<file path="src/rtl/tinker_exec_unit.sv">
// Clocked Tinker integer execution unit: single-cycle simple ops plus
// iterative shift-add multiply and restoring divide behind valid/ready handshakes.
module tinker_exec_unit #(
    parameter int W     = 64,
    parameter int LIT_W = 12,
    parameter int TAG_W = 5
) (
    input  logic             clk,
    input  logic             rst_n,
    input  logic             in_valid,
    output logic             in_ready,
    input  logic [4:0]       in_opcode,
    input  logic [W-1:0]     in_a,
    input  logic [W-1:0]     in_b,
    input  logic [LIT_W-1:0] in_lit,
    input  logic [TAG_W-1:0] in_tag,
    output logic             out_valid,
    input  logic             out_ready,
    output logic [W-1:0]     out_result,
    output logic [TAG_W-1:0] out_tag,
    output logic             out_err
);
    localparam int LOG2W = $clog2(W);
    localparam int CW    = LOG2W + 1;
    localparam logic [CW-1:0] CNT_LAST = CW'(W);

    localparam logic [4:0] OP_ADD   = 5'b11000;
    localparam logic [4:0] OP_SUB   = 5'b11010;
    localparam logic [4:0] OP_MUL   = 5'b11100;
    localparam logic [4:0] OP_DIV   = 5'b11101;
    localparam logic [4:0] OP_AND   = 5'b00000;
    localparam logic [4:0] OP_OR    = 5'b00001;
    localparam logic [4:0] OP_XOR   = 5'b00010;
    localparam logic [4:0] OP_NOT   = 5'b00011;
    localparam logic [4:0] OP_SHR   = 5'b00100;
    localparam logic [4:0] OP_SHL   = 5'b00110;
    localparam logic [4:0] OP_MOV   = 5'b10001;
    localparam logic [4:0] OP_MOVL  = 5'b10010;

    typedef enum logic [1:0] {S_IDLE, S_MUL, S_DIV, S_DONE} state_t;

    state_t          state_q, state_d;
    logic [CW-1:0]   cnt_q;
    logic [W-1:0]    a_q;      // multiplicand (MUL) or dividend/quotient (DIV)
    logic [W-1:0]    b_q;      // multiplier (MUL) or divisor (DIV)
    logic [W-1:0]    acc_q;    // partial product (MUL) or remainder (DIV)
    logic            dz_q;
    logic [W-1:0]    result_q;
    logic [TAG_W-1:0] tag_q;
    logic            err_q;

    logic            accept;
    logic [W-1:0]    simple_res;
    logic            simple_err;
    logic            shamt_ok;
    logic [W:0]      rem_sh;
    logic [W:0]      rem_sub;
    logic            rem_ge;

    assign accept   = in_valid && in_ready;
    // Shift amounts of W or more must yield zero rather than wrap.
    assign shamt_ok = ~|in_b[W-1:LOG2W];

    always_comb begin
        simple_res = '0;
        simple_err = 1'b0;
        case (in_opcode)
            OP_ADD:  simple_res = in_a + in_b;
            OP_SUB:  simple_res = in_a - in_b;
            OP_AND:  simple_res = in_a & in_b;
            OP_OR:   simple_res = in_a | in_b;
            OP_XOR:  simple_res = in_a ^ in_b;
            OP_NOT:  simple_res = ~in_a;
            OP_SHR:  simple_res = shamt_ok ? (in_a >> in_b[LOG2W-1:0]) : '0;
            OP_SHL:  simple_res = shamt_ok ? (in_a << in_b[LOG2W-1:0]) : '0;
            OP_MOV:  simple_res = in_a;
            OP_MOVL: simple_res = {{(W-LIT_W){1'b0}}, in_lit};
            OP_MUL, OP_DIV: simple_res = '0;
            default: simple_err = 1'b1;
        endcase
    end

    // One restoring-division step: shift in next dividend bit, subtract if it fits.
    assign rem_sh  = {acc_q, a_q[W-1]};
    assign rem_ge  = rem_sh >= {1'b0, b_q};
    assign rem_sub = rem_ge ? (rem_sh - {1'b0, b_q}) : rem_sh;

    always_ff @(posedge clk or negedge rst_n) begin
        if (!rst_n) begin
            state_q <= S_IDLE;
        end else begin
            state_q <= state_d;
        end
    end

    always_comb begin
        state_d = state_q;
        case (state_q)
            S_IDLE, S_DONE: begin
                if (accept) begin
                    if (in_opcode == OP_MUL)      state_d = S_MUL;
                    else if (in_opcode == OP_DIV) state_d = S_DIV;
                    else                          state_d = S_DONE;
                end else if (state_q == S_DONE && out_ready) begin
                    state_d = S_IDLE;
                end
            end
            S_MUL, S_DIV: begin
                if (cnt_q == CNT_LAST) state_d = S_DONE;
            end
            default: state_d = S_IDLE;
        endcase
    end

    always_comb begin
        in_ready  = (state_q == S_IDLE) || (state_q == S_DONE && out_ready);
        out_valid = (state_q == S_DONE);
    end

    always_ff @(posedge clk or negedge rst_n) begin
        if (!rst_n) begin
            cnt_q    <= '0;
            a_q      <= '0;
            b_q      <= '0;
            acc_q    <= '0;
            dz_q     <= 1'b0;
            result_q <= '0;
            tag_q    <= '0;
            err_q    <= 1'b0;
        end else if (accept) begin
            tag_q <= in_tag;
            cnt_q <= '0;
            a_q   <= in_a;
            b_q   <= in_b;
            acc_q <= '0;
            dz_q  <= (in_b == '0);
            if (in_opcode != OP_MUL && in_opcode != OP_DIV) begin
                result_q <= simple_res;
                err_q    <= simple_err;
            end
        end else if (state_q == S_MUL) begin
            if (cnt_q != CNT_LAST) begin
                acc_q <= acc_q + (b_q[0] ? a_q : '0);
                a_q   <= a_q << 1;
                b_q   <= b_q >> 1;
                cnt_q <= cnt_q + 1'b1;
            end else begin
                result_q <= acc_q;
                err_q    <= 1'b0;
            end
        end else if (state_q == S_DIV) begin
            if (cnt_q != CNT_LAST) begin
                acc_q <= rem_sub[W-1:0];
                a_q   <= {a_q[W-2:0], rem_ge};
                cnt_q <= cnt_q + 1'b1;
            end else begin
                result_q <= dz_q ? '1 : a_q;
                err_q    <= dz_q;
            end
        end
    end

    assign out_result = result_q;
    assign out_tag    = tag_q;
    assign out_err    = err_q;

endmodule

</file>
<file path="config.mk">
export PLATFORM = ihp-sg13g2
export DESIGN_NAME = tinker_exec_unit
export DESIGN_NICKNAME = d
export VERILOG_FILES = /design/src/rtl/tinker_exec_unit.sv
export SDC_FILE = /design/constraint.sdc
export NUM_CORES = 2
export LEC_CHECK = 0
export ABC_AREA = 1
export BUFFER_PORTS_ARGS = -buffer_cell sg13g2_buf_2
export CORE_MARGIN = 18
export CORE_UTILIZATION = 35
export CTS_BUF_LIST = sg13g2_buf_16
export CTS_CLUSTER_DIAMETER = 40
export DETAILED_ROUTE_END_ITERATION = 16
export PLACE_DENSITY = 0.48
export SYNTH_ARGS = -nofsm -noshare
export SYNTH_HDL_FRONTEND = slang
export SYNTH_SLANG_ARGS = --single-unit
</file>
<file path="constraint.sdc">
create_clock -name clk -period 4.5 [get_ports clk]
set_input_delay 0.9 -clock clk [delete_from_list [all_inputs] [get_ports clk]]
set_output_delay 0.9 -clock clk [all_outputs]
set_load 0.02 [all_outputs]
</file>
==> qor.csv <==
stage,metric,value,unit
synthesis,postSynthAreaPerCell,10.7,um2
run_status,violations,"fanout limit, setup timing",
synthesis,ys_types,41,
floorplan,die_area,231000,um2
route,wl_metal2,115,mm
power,p_sw,0.0101,W
cells_and_area,syn_to_final_growth,14.2,%
worst_setup_path,critPathRequiredTime,4.69,ns
floorplan,die_h,480,um
cells_and_area,drive_above_1_share,0.120,
placement,placed_area,70800,um2
power,internal-power,0.0133,W
grt,grt_pass1_vias,46100,
clock_tree,path_clk_slew,0.02,ns
synthesis,yosysSeqAreaShare,0.193,
worst_setup_path,critPathKind,reg -> reg,
grt,grt_max_degree,17,
worst_setup_path,slowest_stage,dfrbpq_1,
timing,tns,-8.23,ns
floorplan,placementRows,117,
power,swShare,0.432,
grt,track_usage,0.140,
cells_and_area,layout.cell_area.non_filler,79000,um2
timing,hold_viol,0,
floorplan,nWellTaps,0,
route,postRouteAntennaNets,0,
power,powerDensity,296,nW/um2
worst_setup_path,cp_max_fo,4,
synthesis,ys_warn_count,1,
floorplan,core_area,196000,um2
synthesis,ys_ff_latch,272,
route,vias,48000,
placement,gp_congestion,0.632,
clock_tree,clock-root-buffer,buf_16,
route,dr.pass1.iters,6,
cells_and_area,fin_nets,7639,
clock_tree,cts.sinks,272,
worst_setup_path,cpMostUsedCell,buf_1,
clock_tree,htreeDepth,4,
worst_setup_path,end_kind,register,
timing,fanout_violations,1,
timing,rsz0062_at_grt,true,
clock_tree,numCtsBuffers,91,
timing,setup_ws,-0.434,ns
clock_tree,clkLatencyLatePin,0.35,ns
power,pwr-share-seq,0.245,
timing,fin_skew,0.0308,ns
grt,grt_pass1_wl,362,mm
floorplan,ios,226,
timing,drv_slew,0,
timing,setup_violations,74,
synthesis,synth_fp_nets,6623,
synthesis,synth_area,69100,um2
min_path,hp-class,reg -> reg,
clock_tree,clock_path_buffers,3,
placement,io_buffer_count,225,
cells_and_area,n_antenna_cell,0,
route,dr_wl_metal4,22.5,mm
grt,antenna_found_initial,3,
run,drv_cap,0,
clock_tree,cts_hold_buffers,0,
timing,relSlewSlack,0.736,
route,wl_per_cell,34.2,um
placement,hpwlAfterDp,217,mm
power,vdd.ir_drop.worst,33600,uV
floorplan,die_w,480,um
power,p_comb_frac,0.558,
timing,fin_crit_sh,1.10,
power,clockPowerShare,0.197,
power,finalPower,0.0233,W
power,leakagePower,7600,nW
run_status,status,finished with violations,
cells_and_area,final_util,0.402,
timing,whs,0.284,ns
clock_tree,cts_tree,done,
worst_setup_path,start_kind,register,
worst_setup_path,cp_data_arrival_time,5.13,ns
timing,final.min_clock_period,4.93,ns
route,drt_iter0_markers,3840,
grt,overflow,0,
synthesis,synth_cells,6469,
timing,worstMarginPinSlew,0.663,ns
route,vias_per_cell,6.37,
worst_setup_path,cpPeakStageDelay,0.20,ns
floorplan,start_util,0.352,
route,routed_wl,258,mm
cells_and_area,fillers,13500,
route,routed-wl-metal3,118,mm
timing,clock.fmax,203,MHz
route,drc_errors,0,
registers in the layout (all words and copies together) (netlist names):
register and cells:
a_q 64, acc_q 64, b_q 64, cnt_q 7
dz_q 1, out_err 1, out_result 64, out_tag 5
state_q 2
metal layers:
layer | vias up | global-route usage | part of all wire
Metal1 | 23300 | - | -
Metal2 | 22400 | 0.318 | 0.45
Metal3 | 2210 | 0.235 | 0.46
Metal4 | 111 | 0.0142 | 0.087
Metal5 | - | 0.00201 | 0.0069
cell families (layout without fill, tap and decap cells):
| group | after synthesis | after routing | share of synthesized area |
|---|---|---|---|
| flops | 272 | 272 | 0.193 |
| compound gates | 1740 | 1740 | 0.237 |
| simple gates | 2771 | 2771 | 0.331 |
| mux | 96 | 96 | 0.0252 |
| xor+xnor | 144 | 144 | 0.0302 |
| buf+inv | 1446 | 2515 | 0.184 |
power groups by stage:
stage / clock [W] / combinational [W] / sequential [W]
after global routing: 0.00472 / 0.0144 / 0.00582
after CTS: 0.00457 / 0.0119 / 0.00571
after global placement: 0 / 0.0111 / 0.00573
final: 0.00459 / 0.0130 / 0.00572
after detailed placement: 0 / 0.0112 / 0.00572
after floorplan: 0 / 0.00943 / 0.00551
layout make-up:
class                   count  area [um2]  share of cell area
multi-input cells        4751       43400               0.549
flip-flops and latches    272       13300               0.169
repair buffers           1488       12200               0.155
inverters                 881        5120              0.0648
clock buffers             101        4580              0.0580
clock inverters            45         370             0.00469
Yosys cell counts, drive strengths merged:
cell type    count  share of area
a21o            28         0.0051
a21oi          647          0.085
a221oi          34         0.0071
a22oi          154          0.024
and2            44         0.0058
and3             4        0.00073
buf            563           0.11
dfrbpq         272           0.19
dlygate4sd2      2        0.00042
inv            881          0.074
mux2            96          0.025
nand2         1289           0.15
nand2b         134          0.019
nand3          400          0.052
nand3b          17         0.0031
nand4           61         0.0096
nor2           663          0.071
nor2b           32         0.0042
nor3           109          0.015
nor4            16         0.0027
o21ai          877           0.12
or2              2        0.00029
xnor2          131          0.028
xor2            13         0.0027
placed cells by master (no fill, tap or decap), types with 32 or more instances in the layout:
cell      count
buf_1      1177
nand2_1    1002
o21ai_1     877
inv_1       792
nor2_1      638
a21oi_1     627
nand3_1     400
nand2_2     287
dfrbpq_1    270
buf_2       264
a22oi_1     154
xnor2_1     131
nand2b_1    122
buf_16      113
nor3_1      105
inv_2        97
mux2_1       94
nand4_1      61
and2_1       43
a221oi_1     34
inv_4        32
metrics by stage:
step / setup WS, ns / instances
after global routing: -0.799 / 7538
final: -0.434 / 7538
after floorplan: 0.186 / 6469
after global placement: -0.453 / 7077
after CTS: -0.0484 / 7456
after detailed placement: -0.442 / 7078
what timing repair did:
action,CTS,global route
setup buffers,233,145
pin swaps,11,48
setup endpoints to repair,61,87
hold endpoints to repair,0,0
gates resized for setup,13,122
critical path: cells and delay by family, from the launching register on:
family / cells / cell delay (ns)
flip-flops: 1 / 0.20
buffers and inverters: 48 / 3.52
AND/OR/NAND/NOR: 13 / 0.89
AO/OA/AOI/OAI: 3 / 0.19
worst paths after layout:
kind,startpoint,endpoint,slack [ns],cells past startpoint
max,acc_q[0]$_DFFE_PN0P_,acc_q[9]$_DFFE_PN0P_,-0.43,64
min,out_result[59]$_DFFE_PN0P_,out_result[59]$_DFFE_PN0P_,0.28,2
max reg2reg,acc_q[0]$_DFFE_PN0P_,acc_q[9]$_DFFE_PN0P_,-0.43,64
min reg2reg,out_result[59]$_DFFE_PN0P_,out_result[59]$_DFFE_PN0P_,0.28,2
max in group asynchronous,rst_n,a_q[10]$_DFFE_PN0P_,2.41,5
min in group asynchronous,rst_n,acc_q[35]$_DFFE_PN0P_,0.95,1
Note: power is estimated with default switching activity, not from simulation.
